## src/rtl/uart_rx_fifo.sv

```systemverilog
// UART receiver: 16x oversampled, majority-voted frame recovery feeding a
// show-ahead FIFO drained over a valid/ready stream.
module uart_rx_fifo #(
  parameter int DATA_WIDTH = 8,
  parameter int baud_rate  = 9600,
  parameter int clk_freq   = 50000000,
  parameter int FIFO_DEPTH = 8,
  parameter bit PARITY_EN  = 1'b0,
  parameter bit PARITY_ODD = 1'b0
) (
  input  logic                             clk,
  input  logic                             rst,
  input  logic                             data_rx,
  output logic [DATA_WIDTH-1:0]            m_data,
  output logic                             m_valid,
  input  logic                             m_ready,
  output logic [$clog2(FIFO_DEPTH+1)-1:0]  fifo_count,
  output logic                             busy,
  output logic                             frame_err,
  output logic                             parity_err,
  output logic                             overrun,
  input  logic                             err_clr
);
  localparam int DIV = clk_freq / (baud_rate * 16);
  localparam int DCW = (DIV > 1) ? $clog2(DIV) : 1;
  localparam int IW  = (DATA_WIDTH > 1) ? $clog2(DATA_WIDTH) : 1;
  localparam int PW  = $clog2(FIFO_DEPTH);
  localparam int CW  = $clog2(FIFO_DEPTH + 1);

  typedef enum logic [2:0] {IDLE, START, DATA, PARITY, STOP} state_t;

  function automatic logic maj3(input logic a, input logic b, input logic c);
    return (a & b) | (a & c) | (b & c);
  endfunction

  // data_rx is asynchronous; sync chain idles high like the line
  logic [1:0] sync;
  logic       line;
  always_ff @(posedge clk or posedge rst)
    if (rst) sync <= 2'b11;
    else     sync <= {sync[0], data_rx};
  assign line = sync[1];

  logic [DCW-1:0] div_cnt;
  logic           tick;
  assign tick = (div_cnt == DCW'(DIV - 1));
  always_ff @(posedge clk or posedge rst)
    if (rst)       div_cnt <= '0;
    else if (tick) div_cnt <= '0;
    else           div_cnt <= div_cnt + DCW'(1);

  state_t                state;
  logic [3:0]            s;
  logic [IW-1:0]         idx;
  logic [DATA_WIDTH-1:0] shreg;
  logic [2:0]            votes;
  logic                  par_bad;
  logic                  maj_full, stop_bit, resolve, push;

  assign maj_full = maj3(votes[0], votes[1], votes[2]);
  // stop is resolved at s=9, so the third vote is the live line
  assign stop_bit = maj3(votes[0], votes[1], line);
  assign resolve  = tick && (state == STOP) && (s == 4'd9);
  assign push     = resolve && stop_bit && !par_bad;
  assign busy     = (state != IDLE);

  always_ff @(posedge clk or posedge rst) begin
    if (rst) begin
      state   <= IDLE;
      s       <= '0;
      idx     <= '0;
      shreg   <= '0;
      votes   <= '0;
      par_bad <= 1'b0;
    end else if (tick) begin
      if (state == IDLE) begin
        if (!line) begin
          state   <= START;
          s       <= '0;
          par_bad <= 1'b0;
        end
      end else begin
        s <= s + 4'd1;
        if (s == 4'd7) votes[0] <= line;
        if (s == 4'd8) votes[1] <= line;
        if (s == 4'd9) votes[2] <= line;
        case (state)
          START: if (s == 4'd15) begin
            state <= maj_full ? IDLE : DATA;
            idx   <= '0;
          end
          DATA: if (s == 4'd15) begin
            shreg[idx] <= maj_full;
            if (idx == IW'(DATA_WIDTH - 1)) state <= PARITY_EN ? PARITY : STOP;
            else                            idx   <= idx + IW'(1);
          end
          PARITY: if (s == 4'd15) begin
            par_bad <= (maj_full != (^shreg ^ PARITY_ODD));
            state   <= STOP;
          end
          STOP: if (s == 4'd9) state <= IDLE;
          default: state <= IDLE;
        endcase
      end
    end
  end

  logic [DATA_WIDTH-1:0] mem [FIFO_DEPTH];
  logic [PW-1:0]         wr_ptr, rd_ptr;
  logic [CW-1:0]         count;
  logic                  full, pop, wr_en;

  assign full  = (count == CW'(FIFO_DEPTH));
  assign pop   = m_valid && m_ready;
  assign wr_en = push && (!full || pop);

  always_ff @(posedge clk)
    if (wr_en) mem[wr_ptr] <= shreg;

  always_ff @(posedge clk or posedge rst) begin
    if (rst) begin
      wr_ptr <= '0;
      rd_ptr <= '0;
      count  <= '0;
    end else begin
      if (wr_en) wr_ptr <= wr_ptr + PW'(1);
      if (pop)   rd_ptr <= rd_ptr + PW'(1);
      case ({wr_en, pop})
        2'b10:   count <= count + CW'(1);
        2'b01:   count <= count - CW'(1);
        default: count <= count;
      endcase
    end
  end

  assign m_valid    = (count != '0);
  assign m_data     = m_valid ? mem[rd_ptr] : '0;
  assign fifo_count = count;

  // a new error in the same cycle as err_clr keeps the flag set
  always_ff @(posedge clk or posedge rst) begin
    if (rst) begin
      frame_err  <= 1'b0;
      parity_err <= 1'b0;
      overrun    <= 1'b0;
    end else begin
      frame_err  <= (resolve && !stop_bit)           || (frame_err  && !err_clr);
      parity_err <= (resolve && stop_bit && par_bad) || (parity_err && !err_clr);
      overrun    <= (push && full && !pop)           || (overrun    && !err_clr);
    end
  end
endmodule
```

## config.mk

```make
export PLATFORM = asap7
export DESIGN_NAME = uart_rx_fifo
export DESIGN_NICKNAME = d
export VERILOG_FILES = /design/src/rtl/uart_rx_fifo.sv
export SDC_FILE = /design/constraint.sdc
export NUM_CORES = 1
export LEC_CHECK = 0
export BUFFER_PORTS_ARGS = -buffer_cell BUFx4_ASAP7_75t_R
export CORE_ASPECT_RATIO = 1.2
export CORE_MARGIN = 2
export CORE_UTILIZATION = 50
export CORNER = BC
export DETAILED_ROUTE_END_ITERATION = 8
export HOLD_SLACK_MARGIN = 8.0
export PLACE_DENSITY = 0.66
export SETUP_SLACK_MARGIN = 2.0
export SYNTH_ARGS = -nofsm -noshare
export SYNTH_HDL_FRONTEND = slang
export SYNTH_SLANG_ARGS = --single-unit
export TNS_END_PERCENT = 30
```

## constraint.sdc

```tcl
# times in ps, capacitances in fF
create_clock -name clk -period 270 [get_ports clk]
set_input_delay 40.5 -clock clk [delete_from_list [all_inputs] [get_ports clk]]
set_output_delay 40.5 -clock clk [all_outputs]
set_load 0.5 [all_outputs]
```

Yosys cells after proc, flatten, opt, wreduce, memory -nomap -nowiden

Memory sizes are Yosys's and may differ from the RTL's.
Cells that the tools add are included.

Equal/unequal tests: 23
Order comparisons: 2
Bitwise gates (word level): 10
Muxes and demuxes: 27
Add/subtract/negate cells: 7
Reduce and logical (&&, ||, !) cells: 39

Operators by type and width:

| cell                  | count |
|---|---|
| $mux W3               | 10 |
| $eq A4 B4 Y1 const B  | 4 |
| $logic_and A1 B1 Y1   | 14 |
| $ne A3 B3 Y1 const B  | 4 |
| $pmux W3 S4           | 1 |
| $add A3 B1 Y3 const B | 3 |
| $add A9 B1 Y9 const B | 1 |
| $eq A9 B9 Y1 const B  | 1 |
| $mux W9               | 1 |
| $reduce_and A3 Y1     | 3 |
| $add A4 B1 Y4 const B | 2 |
| $bwmux W8             | 1 |
| $mux W4               | 2 |
| $mux W8               | 1 |
| $ne A2 B2 Y1 const B  | 4 |
| $pmux W4 S2           | 1 |
| $reduce_and A4 Y1     | 2 |
| $reduce_bool A2 Y1    | 4 |
| $reduce_xor A8 Y1     | 1 |
| $mux W1               | 7 |
| $reduce_and A7 Y1     | 1 |
| $eq A3 B2 Y1 const B  | 2 |
| $eq A3 B3 Y1 const B  | 2 |
| $pmux W3 S2           | 1 |
| other kinds (21)      | 35 |

Bits in writable memories: 64
Memories kept: 1
Input bits: 5
Register bits: 46

Memories:

| memory | words | width | read ports | clocked after Yosys merged registers in | write ports | line | source |
|---|---|---|---|---|---|---|---|
| mem    | 8     | 8     | 1          | 0                                       | 1           | 108  | `logic [DATA_WIDTH-1:0] mem [FIFO_DEPTH];` |

Depth between registers and ports, before layout

Gate-level depths: netlist (run 1).

Depth in word-level cells: 8
Gate-level depth with buffers: 9

Worst setup path before layout (run 1)

No wires, ideal clock.

Kind: register -> register
Start point: reg div_cnt[4]
End point: reg count[2], in the netlist fifo_count[2]
Clock period less this slack: 258.5 ps
Data arrival time: 243.8 ps
Cell stages (with the launch flop): 10
Slack: 11.5 ps
Buffers on the path: 0
Data required time: 255.3 ps
Library setup time: 14.7 ps
Path through: DFFASRHQNx1 AND2x2 AND5x2 AND5x2 NOR2x1 FAx1 INVx1 AND4x1 AO21x1 XNOR2x2

Word-level cells in the longest chain between the ends: 8
Elaborated cells on any way between the ends: 10
Those cells by class: eq/ne: 3; mux: 1; reduce/logical: 6

RTL lines:

| element                                           | line | source |
|---|---|---|
| start, declared                                   | 44   | `logic [DCW-1:0] div_cnt;` |
| start signal, assigned                            | 50   | `else div_cnt <= div_cnt + DCW'(1);` |
| $eq A9 B9 Y1 (*)                                  | 46   | `assign tick = (div_cnt == DCW'(DIV - 1));` |
| $logic_and A1 B1 Y1 (*) (2 in a row)              | 63   | `assign resolve = tick && (state == STOP) && (s == 4'd9);` |
| $logic_and A1 B1 Y1 (*) (2 in a row)              | 64   | `assign push = resolve && stop_bit && !par_bad;` |
| $logic_and A1 B1 Y1 (*)                           | 115  | `assign wr_en = push && (!full \|\| pop);` |
| $eq A2 B1 Y1 or $eq A2 B2 Y1 (tied branches)      | 128  | `case ({wr_en, pop})` |
| $pmux W4 S2 or $reduce_bool A2 Y1 (tied branches) | n/a  |  |
| end signal, assigned                              | 129  | `2'b10: count <= count + CW'(1);` |
| end signal, assigned                              | 130  | `2'b01: count <= count - CW'(1);` |
| end signal, assigned                              | 131  | `default: count <= count;` |
| end, declared                                     | 110  | `logic [CW-1:0] count;` |

Every way passes the cells marked *; elsewhere a longest branch is shown, timed or not.
A chain may end at the register's enable or synchronous reset.

Final worst setup path (run 1)

Start point: reg rd_ptr[0]
End point: out m_data[6]

Word-level cells in the longest chain between the ends: 2

RTL lines:

| element                | line | source |
|---|---|---|
| start, declared        | 109  | `logic [PW-1:0] wr_ptr, rd_ptr;` |
| start signal, assigned | 127  | `if (pop) rd_ptr <= rd_ptr + PW'(1);` |
| $mem_v2 Z8 W8          | n/a  |  |
| $mux W8                | 137  | `assign m_data = m_valid ? mem[rd_ptr] : '0;` |
| end, declared          | 14   | `output logic [DATA_WIDTH-1:0] m_data,` |

Every way passes these cells.

==> results of run 1 <==
[cell usage after synthesis]
| cell type | number | area (um2) |
|---|---|---|
| OAI21x1 | 14 | 1.633 |
| OR3x1 | 34 | 2.974 |
| AND5x1 | 2 | 0.2333 |
| AO32x1 | 1 | 0.1166 |
| AOI22x1 | 2 | 0.2916 |
| OA221x2 | 1 | 0.2333 |
| DFFHQNx1 | 64 | 18.66 |
| INVx1 | 71 | 3.106 |
| NAND2x1 | 63 | 5.511 |
| AOI211x1 | 1 | 0.1750 |
| AND4x1 | 11 | 1.123 |
| NAND3x1 | 1 | 0.1604 |
| BUFx4 | 4 | 0.4082 |
| MAJx2 | 2 | 0.2624 |
| AND3x1 | 25 | 2.187 |
| OR2x2 | 7 | 0.6124 |
| XNOR2x2 | 16 | 2.566 |
| AOI21x1 | 51 | 5.949 |
| AO21x1 | 14 | 1.225 |
| BUFx2 | 18 | 1.312 |
| OA211x2 | 34 | 3.966 |
| NOR2x1 | 9 | 0.7873 |
| XOR2x2 | 3 | 0.4811 |
| OR5x1 | 6 | 0.6998 |
| BUFx6f | 3 | 0.4374 |
| TIEHIx1 | 1 | 0.04374 |
| OR4x1 | 4 | 0.4082 |
| NOR2x2 | 1 | 0.1458 |
| XNOR2x1 | 1 | 0.1750 |
| AND5x2 | 4 | 1.166 |
| BUFx3 | 6 | 0.5249 |
| DFFASRHQNx1 | 46 | 17.44 |
| OA21x2 | 22 | 2.245 |
| AND2x2 | 66 | 5.774 |
| AO22x1 | 2 | 0.2624 |
| FAx1 | 1 | 0.2041 |
[timing repair]
item                                   CTS  global route
pin swaps                               11             8
endpoints found under the hold margin    7             0
cloned                                   5             0
hold buffers                             3             0
setup buffers                            3             0
setup endpoints to repair                8             8
resized for setup                        8             2
[metal layers]
| metal | GRT usage (%) | share of wire, % | wire, um |
|---|---|---|---|
| M2 | 15.01 | 37 | 619 |
| M3 | 15.56 | 53 | 882 |
| M4 | 1.260 | 6.5 | 107 |
| M5 | 2.161 | 2.6 | 43 |
| M6 | 0 | 0 | 0 |
| M7 | 0 | 0 | 0 |
[worst max-delay path by stage]
| stage | start | slack [ps] | to |
|---|---|---|---|
| after detailed placement | s[1] | 22 | mem[6][1] |
| after global routing | rd_ptr[0] | -7 | m_data[3] |
| after floorplan | div_cnt[4] | 12 | fifo_count[2] |
| after CTS | rd_ptr[0] | 0.7 | m_data[6] |
| final | rd_ptr[0] | -0.6 | m_data[6] |
| after global placement | s[1] | 25 | mem[6][1] |
[final cells by class]
class | count | area (um2)
timing repair buffer | 55 | 6.605
sequential | 110 | 36.10
clock buffer | 11 | 1.225
clock inverter | 4 | 0.3062
tap | 102 | 2.974
fill | 821 | 67.23
tie | 46 | 2.012
multi-input combinational | 398 | 41.80
inverter | 71 | 3.106
[per-stage QoR]
step                      utilization, %  setup slack, ps  area, um2
final                              58.34          -0.5791      94.13
after global routing               58.34           -7.213      94.13
after CTS                          58.29           0.7081      94.06
after detailed placement           55.94            21.68      90.26
after global placement             55.94            25.37      90.26
after floorplan                        -            11.55      85.47
[layout by cell type, fill, tap and decap left out, types with 14 or more instances in the layout]
master / count
AND2x2: 66
DFFHQNx1: 64
NAND2x1: 59
AOI21x1: 51
INVx1: 71
OA21x2: 22
TIEHIx1: 46
XNOR2x2: 16
BUFx3: 24
DFFASRHQNx1: 46
OA211x2: 34
OAI21x1: 14
OR3x1: 34
AO21x1: 14
BUFx4: 25
AND3x1: 25
[flip-flops by register name (all words and copies together), names as in the netlist, 3 cells and up]
name        flops
rd_ptr          3
wr_ptr          3
state           3
mem            64
fifo_count      4
idx             3
shreg           8
votes           3
s               4
div_cnt         9
[cell families (layout without fill, tap and decap cells)]
logic type	count (synthesis)	after routing	share of synthesized area [%]
other	1	46	0.05238
adder cells (fa/ha/maj)	3	3	0.5588
AND/OR/NAND/NOR	233	233	26.09
XOR/XNOR	20	20	3.859
buffers and inverters	102	141	6.932
flip-flops	110	110	43.23
AO/OA/AOI/OAI	142	142	19.28
[worst max-delay path: stages (launching register included)]
cell and delay [ps]:
DFFASRHQNx1 48, BUFx6f 20, BUFx24 21, NAND2x2 6, OA211x2 27, OR3x1 23
AND3x1 16, BUFx4f 13
[report_power, final]
| group | leakage (uW) | switching (uW) | internal, uW | total (uW) |
|---|---|---|---|---|
| Clock | 0.00117 | 203 | 118 | 322 |
| Combinational | 0.0453 | 292 | 414 | 706 |
| Sequential | 0.0135 | 27.0 | 553 | 580 |
==> reports/metrics.cfg, run 1 <==
[outcome]
status = complete, but fails checks
violations = negative setup slack

[detailed_routing]
drtIter0Drc = 138
post-route-drc-count = 0
wl_per_cell_um = 2.074
final_antenna_net_count = 0
via_count = 5577
viasPerCell = 6.997
drt-pass1-iter-count = 4
wirelength_mm = 1.653

[placed_design]
routabilityCongestion = 0.5451
portBuffers = 21
dp_cells = 771
dp_hpwl_mm = 1.165

[global_routing]
grt_pass1_vias = 5054
grt_first_pass_wirelength_mm = 2.579
grt.total_usage_pct = 7.052
grt_start_max_net_pins = 34
gr-total-overflow = 0

[worst_setup_path]
cp_data_required_time_ps = 230
start_kind = register
crit_path_max_fanout = 5
reg2regPathDepth = 6
cp-end-kind = primary output
path_class = reg2out
worstReg2RegStart = s[1]
cp.arrival_ps = 230
reg2reg_to = mem[6][3]
rrSetupSlack_ps = 14

[power_and_ir_drop]
power_density_nw_per_um2 = 17080
leakage_uw = 0.05993
ir_drop_uv = 6231
power_uw = 1608

[clock_network]
clk_path_buf_depth = 2
path_clk_slew_ps = 23
h-tree-depth = 3
numCtsBuffers = 9
clkSinkCount = 110
insertion_delay_ps = 51
cts_tree = done
cts-root-buf = BUFx4

[synthesis]
synth.avg_cell_area_um2 = 0.1367
synth_seq_cells = 110
netlist_area_um2 = 83.50
ys.warnings.count = 1
synth_cell_types = 36
synth_cells = 611
synth-seq-area-share_pct = 43.23

[sta]
finalHoldViolations = 0
tightest_slew_ps = 76.14
timing.final.crit_share_pct = 100.2
setup_viol = 2
rsz0062_at_grt = true
fin_ws_ps = -0.5791
slew_headroom_pct = 76.21
finalCriticalPeriod_ps = 270.6
fmax_mhz = 3696
fin_skew_ps = 4.657
tns_ps = -0.5877
holdWs_ps = 13.79
slew_violations = 0

[die]
rows = 51
die_w_um = 15.80
fp.dieArea_um2 = 286.8
core_area_um2 = 161.4
ios = 22
initial_core_util_pct = 51.75
die_h_um = 18.16

[finish]
final_cells = 797
layout-drive-gt1-share_pct = 33.09
fin_nets = 697
syn_to_final_growth_pct = 12.73
antenna_cells = 0

[min_path]
whs_path_depth = 3
hold_path_end = parity_err
hp-class = in2reg
min_from = err_clr

[flow_run]
maxCapViolCount = 0

Power figures use the tool's default switching activity.
==> inputs of run 2 (changes only) <==
--- a/config.mk
+++ b/config.mk
@@ -13,7 +13,6 @@
 export DETAILED_ROUTE_END_ITERATION = 8
 export HOLD_SLACK_MARGIN = 8.0
 export PLACE_DENSITY = 0.66
-export SETUP_SLACK_MARGIN = 2.0
 export SYNTH_ARGS = -nofsm -noshare
 export SYNTH_HDL_FRONTEND = slang
 export SYNTH_SLANG_ARGS = --single-unit
==> run 2 against run 1 <==
- the run still ends with negative setup slack unresolved
- worst setup slack lost 0.62 ps
- flip-flop and latch count is the same
- clock power is essentially flat
- non-clock buffer count is the same
- clock skew grew 0.31 ps
- combinational power is essentially flat
- die area is the same
==> reports/metrics.cfg, run 2 (synthesized netlist as in run 1, its figures left out) <==
[power_and_ir_drop]
ir_drop_uv = 5995  ; -3.8%
leakage_uw = 0.05995  ; about the same
power_density_nw_per_um2 = 17050  ; -0.19%
p_switching_uw = 519.8  ; -0.61%
p_int_uw = 1085  ; about the same
combPwrFrac_pct = 43.8  ; about the same
switching_share_pct = 32.39  ; -0.13 points
seqPwrFrac_pct = 36.1  ; about the same
clkPwrFrac_pct = 20.1  ; about the same

[clock_network]
clkSinkCount = 110  ; unchanged
clk_path_buf_depth = 2  ; unchanged
path_clk_slew_ps = 23  ; about the same
cts-root-buf = BUFx4
cts_tree = done
numCtsBuffers = 9  ; unchanged
h-tree-depth = 3  ; unchanged
insertion_delay_ps = 51  ; about the same

[worst_setup_path]
cp.arrival_ps = 231  ; about the same
cp-end-kind = primary output
crit_path_max_fanout = 8  ; +3
crit_path_cell_trace = BUFx6f -> BUFx16f -> NAND2x1 -> OA211x2 -> OR3x1 -> AND3x1 -> BUFx4
start_kind = register
crit_slowest_cell = DFFASRHQNx1
cp_data_required_time_ps = 230  ; about the same
worst-path-buf-inv = 3  ; unchanged
path_class = reg2out
path_delay_family = buffers and inverters
crit_path_max_incr_delay_ps = 48  ; about the same

[detailed_routing]
final_antenna_net_count = 0  ; unchanged
dr_wl_m4_um = 112  ; +4.7%
wirelength_mm = 1.643  ; -0.60%
wl_m2_um = 610  ; -1.5%
drt-pass1-iter-count = 4  ; unchanged
post-route-drc-count = 0  ; unchanged
drtIter0Drc = 134  ; -2.9%
via_count = 5507  ; -1.3%
wl_per_cell_um = 2.061  ; -0.60%
dr_wl_m3_um = 883  ; +0.11%
viasPerCell = 6.910  ; -1.3%

[die]
rows = 51  ; unchanged
die_w_um = 15.80  ; unchanged
initial_core_util_pct = 51.75  ; unchanged
fp.dieArea_um2 = 286.8  ; unchanged
core_area_um2 = 161.4  ; unchanged
die_h_um = 18.16  ; unchanged
ios = 22  ; unchanged

[global_routing]
grt_pass1_vias = 5042  ; -0.24%
grt_start_max_net_pins = 34  ; unchanged
gr-total-overflow = 0  ; unchanged
grt.total_usage_pct = 6.950  ; -0.10 points
grt_first_pass_wirelength_mm = 2.549  ; -1.2%

[finish]
largest_reg_flops = 64  ; unchanged
final_common_cell = INVx1
final_cell_mix = INVx1 (71), AND2x2 (66), DFFHQNx1 (64)
fillCellCount = 821  ; unchanged
syn_to_final_growth_pct = 12.71  ; about the same
antenna_cells = 0  ; unchanged
fin_nets = 697  ; unchanged
layout-drive-gt1-share_pct = 33.09  ; unchanged
reg.largest.list = mem (64), div_cnt (9), shreg (8)
largest_register = mem

[sta]
setup_viol = 3  ; +1
fin_ws_ps = -1.196  ; -0.6168 ps
holdWs_ps = 13.70  ; -0.08730 ps
slew_violations = 0  ; unchanged
timing.final.crit_share_pct = 100.4  ; +0.23 points
fin_skew_ps = 4.971  ; +0.3136 ps
tns_ps = -1.920  ; -1.332 ps
fmax_mhz = 3687  ; -0.23%
rsz0062_at_grt = true
tightest_slew_ps = 76.70  ; +0.5639 ps
finalCriticalPeriod_ps = 271.2  ; +0.6168 ps
slew_headroom_pct = 76.03  ; -0.18 points
finalHoldViolations = 0  ; unchanged

[outcome]
status = complete, but fails checks
violations = negative setup slack

[min_path]
hp-class = in2reg

[placed_design]
dp_hpwl_mm = 1.165  ; unchanged
portBuffers = 21  ; unchanged
place_ws_ps = 21.68  ; unchanged
routabilityCongestion = 0.5451  ; unchanged

[flow_run]
maxCapViolCount = 0  ; unchanged

-- run 2: power groups by stage --
stage,logic [uW],clock network (uW),registers [uW]
finish,703,322,580
global route,730,341,582
CTS,668,325,579
detailed placement,576,0,602
global placement,572,0,602
floorplan,417,0,596
-- run 2: cell type report --
class                   count  area [um2]  area share [%]
well taps                 102       2.974           3.160
clock buffers              11       1.225           1.301
clock inverters             4      0.3062          0.3253
flip-flops and latches    110       36.10           38.36
repair buffers             55       6.590           7.002
inverters                  71       3.106           3.300
tie cells                  46       2.012           2.138
multi-input cells         398       41.80           44.42
-- run 2: path summary, 6_finish.rpt --
check | from | slack (ps) | end | cells after the start
setup reg to reg | s[1] | 14 | mem[6][3] | 6
max in group asynchronous | rst | 193 | shreg[5] | 4
setup / recovery | rd_ptr[0] | -1 | m_data[4] | 7
hold reg to reg | sync[0] | 32 | sync[1] | 1
min in group asynchronous | rst | 18 | votes[1] | 3
hold / removal | err_clr | 14 | overrun | 3
-- run 2: worst register-to-register path: cells and delay by family (launching register included) --
family / cells / stage delay (ps)
buffers and inverters: 1 / 15
and+or+nand+nor: 4 / 165
AOI/OAI and AO/OA: 1 / 9
DFF: 1 / 56
-- run 2: per-stage QoR --
stage	area (um2)	instances	total power, uW	util [%]
floorplan	85.47	656	1013	-
global placement	90.26	771	1174	55.94
detailed placement	90.26	771	1178	55.94
CTS	93.36	795	1572	57.86
global route	94.11	797	1653	58.33
finish	94.11	797	1605	58.33
-- run 2: repair_timing --
item                                    in CTS  in global routing
setup buffers                                3                  0
endpoints found under the setup margin       8                  8
pin swaps                                    1                 11
cloned                                       3                  2
resized for setup                            1                  8
hold buffers                                 3                  0
endpoints found under the hold margin        7                  0
-- run 2: per-layer routing --
layer | vias to the layer above | part of all wire [%] | GRT usage [%]
M6 | 0 | 0 | 0
M4 | 27 | 6.8 | 1.274
M3 | 246 | 54 | 15.42
M1 | 2155 | - | -
M7 | - | 0 | 0
M2 | 3079 | 37 | 14.75
M5 | 0 | 2.3 | 2.018
==> inputs of run 3 (changes only) <==
--- a/config.mk
+++ b/config.mk
@@ -12,6 +12,7 @@
 export CORNER = BC
 export DETAILED_ROUTE_END_ITERATION = 8
 export HOLD_SLACK_MARGIN = 8.0
+export MAX_ROUTING_LAYER = M5
 export PLACE_DENSITY = 0.66
 export SYNTH_ARGS = -nofsm -noshare
 export SYNTH_HDL_FRONTEND = slang
==> run 3 against run 2 <==
- the run now ends clean
- global-route usage up 1.8 points
- utilization down 0.72 points
- via count down 0.36%
- power down 4.2%
- cell count down 0.38%
- hold slack worse by 2.5 ps
- critical path type unchanged
- critical endpoint is now m_data[7]
- largest power group unchanged
==> reports/metrics.cfg, run 3 (synthesized netlist as in run 1, its figures left out) <==
[min_path]
hp-class = in2async

[detailed_routing]
wl_per_cell_um = 2.034  ; -1.3%
via_count = 5487  ; -0.36%
drtIter0Drc = 132  ; -1.5%
final_antenna_net_count = 0  ; unchanged
dr_wl_m4_um = 116  ; +3.6%
wl_m2_um = 593  ; -2.8%
wirelength_mm = 1.615  ; -1.7%
viasPerCell = 6.911  ; about the same
post-route-drc-count = 0  ; unchanged
dr_wl_m3_um = 875  ; -0.91%
drt-pass1-iter-count = 4  ; unchanged

[placed_design]
dpl_cell_area_um2 = 90.03  ; -0.26%
dp_cells = 771  ; unchanged
routabilityCongestion = 0.6023  ; +10%
portBuffers = 21  ; unchanged
dp_hpwl_mm = 1.177  ; +0.97%

[clock_network]
insertion_delay_ps = 51  ; about the same
path_clk_slew_ps = 23  ; about the same
cts-root-buf = BUFx4
h-tree-depth = 3  ; unchanged
clkSinkCount = 110  ; unchanged
clk_path_buf_depth = 2  ; unchanged
numCtsBuffers = 9  ; unchanged
cts_tree = done

[worst_setup_path]
cp_data_required_time_ps = 230  ; about the same
rrSetupSlack_ps = 14  ; about the same
worstReg2RegStart = s[1]
path_class = reg2out
cp-end-kind = primary output
crit_path_max_fanout = 23  ; +15
reg2reg_to = mem[6][1]
start_kind = register
cp.arrival_ps = 225  ; -5 ps
reg2regPathDepth = 6  ; unchanged

[die]
core_area_um2 = 161.4  ; unchanged
die_w_um = 15.80  ; unchanged
rows = 51  ; unchanged
fp.dieArea_um2 = 286.8  ; unchanged
initial_core_util_pct = 51.75  ; unchanged
ios = 22  ; unchanged
die_h_um = 18.16  ; unchanged

[power_and_ir_drop]
seqPwrFrac_pct = 37.8  ; +1.7 points
switching_share_pct = 33.15  ; +0.76 points
power_uw = 1537  ; -4.2%
leakage_uw = 0.05868  ; -2.1%
p_switching_uw = 509.5  ; -2.0%
power_density_nw_per_um2 = 16540  ; -3.0%
ir_drop_uv = 4954  ; -17%
p_int_uw = 1027  ; -5.3%
combPwrFrac_pct = 41.9  ; -1.9 points
clkPwrFrac_pct = 20.3  ; +0.2 points

[finish]
stdcell_area_um2 = 92.95  ; -1.2%
final_util_pct = 57.60  ; -0.72 points
final_cells = 794  ; -0.38%
fin_nets = 693  ; -0.57%
largest_register = mem
reg.largest.list = mem (64), div_cnt (9), shreg (8)
largest_reg_flops = 64  ; unchanged
syn_to_final_growth_pct = 11.31
antenna_cells = 0  ; unchanged
layout-drive-gt1-share_pct = 32.37  ; -0.72 points
final_common_cell = INVx1
final_cell_mix = INVx1 (70), AND2x2 (66), DFFHQNx1 (64)

[global_routing]
gr-total-overflow = 0  ; unchanged
grt_start_max_net_pins = 48  ; +41%
grt_first_pass_wirelength_mm = 2.484  ; -2.6%
grt_pass1_vias = 5044  ; +0.040%
grt.total_usage_pct = 8.770  ; +1.8 points

[sta]
rsz0062_at_grt = true
finalCriticalPeriod_ps = 265.8  ; -5.417 ps
finalHoldViolations = 0  ; unchanged
fin_skew_ps = 4.600  ; -0.3708 ps
slew_violations = 0  ; unchanged
timing.final.crit_share_pct = 98.44  ; -2.0 points
holdWs_ps = 11.21  ; -2.494 ps
tightest_slew_ps = 84.42  ; +7.722 ps
setup_viol = 0  ; -3
slew_headroom_pct = 73.62  ; -2.4 points
fmax_mhz = 3763  ; +2.0%

[outcome]
status = finished, final reports clean

[flow_run]
maxCapViolCount = 0  ; unchanged

## run 3: layout make-up
| type | instances | area, um2 |
|---|---|---|
| Clock buffer | 12 | 1.181 |
| Inverter | 71 | 3.120 |
| Tie cell | 46 | 2.012 |
| Clock inverter | 4 | 0.3208 |
| Sequential cell | 110 | 36.10 |
| Fill cell | 832 | 68.41 |
| Timing Repair Buffer | 51 | 5.672 |
| Tap cell | 102 | 2.974 |
| Multi-Input combinational cell | 398 | 41.57 |
## run 3: through the flow
stage	setup TNS, ps	setup slack, ps
2_1_floorplan	0	11.55
3_3_place_gp	0	25.27
3_5_place_dp	0	22.67
4_1_cts	0	0.6668
5_1_grt	-13.02	-2.181
6_report	0	4.221
## run 3: routing by layer
layer  vias to the layer above  GRT usage [%]  part of all wire [%]
M6                           0              -                     0
M7                           -              -                     0
M5                           0          1.834                   1.9
M3                         238          14.91                    54
M1                        2148              -                     -
M4                          23          1.634                   7.2
M2                        3078          14.03                    37
## run 3: how the worst max path moves through the flow
stage                          to       start  slack (ps)  cells past startpoint
floorplan           fifo_count[2]  div_cnt[4]          12                      9
global placement        mem[6][3]        s[1]          25                      6
detailed placement      mem[2][6]  div_cnt[6]          23                      7
CTS                     m_data[4]   rd_ptr[0]         0.7                      6
global route            m_data[6]   rd_ptr[0]          -2                      7
finish                  m_data[7]   rd_ptr[0]           4                      6
## run 3: what timing repair did
action | CTS | global route
gates resized for setup | 0 | 19
endpoints found under the setup margin | 0 | 8
setup buffers | 0 | 1
endpoints found under the hold margin | 1 | 0
hold buffers | 2 | 0
## run 3: power by group through the flow
stage | registers, uW | clock network (uW) | logic [uW]
2_1_floorplan | 596 | 0 | 417
4_1_cts | 580 | 315 | 564
6_report | 581 | 312 | 644
3_3_place_gp | 600 | 0 | 560
5_1_grt | 583 | 332 | 669
3_5_place_dp | 601 | 0 | 563
## run 3: worst max-delay path: stages, from the launching register on
cell,delay (ps)
DFFASRHQNx1,48
BUFx6f,21
BUFx12f,19
OA211x2,26
OR3x1,22
AND3x1,14
BUFx4,18
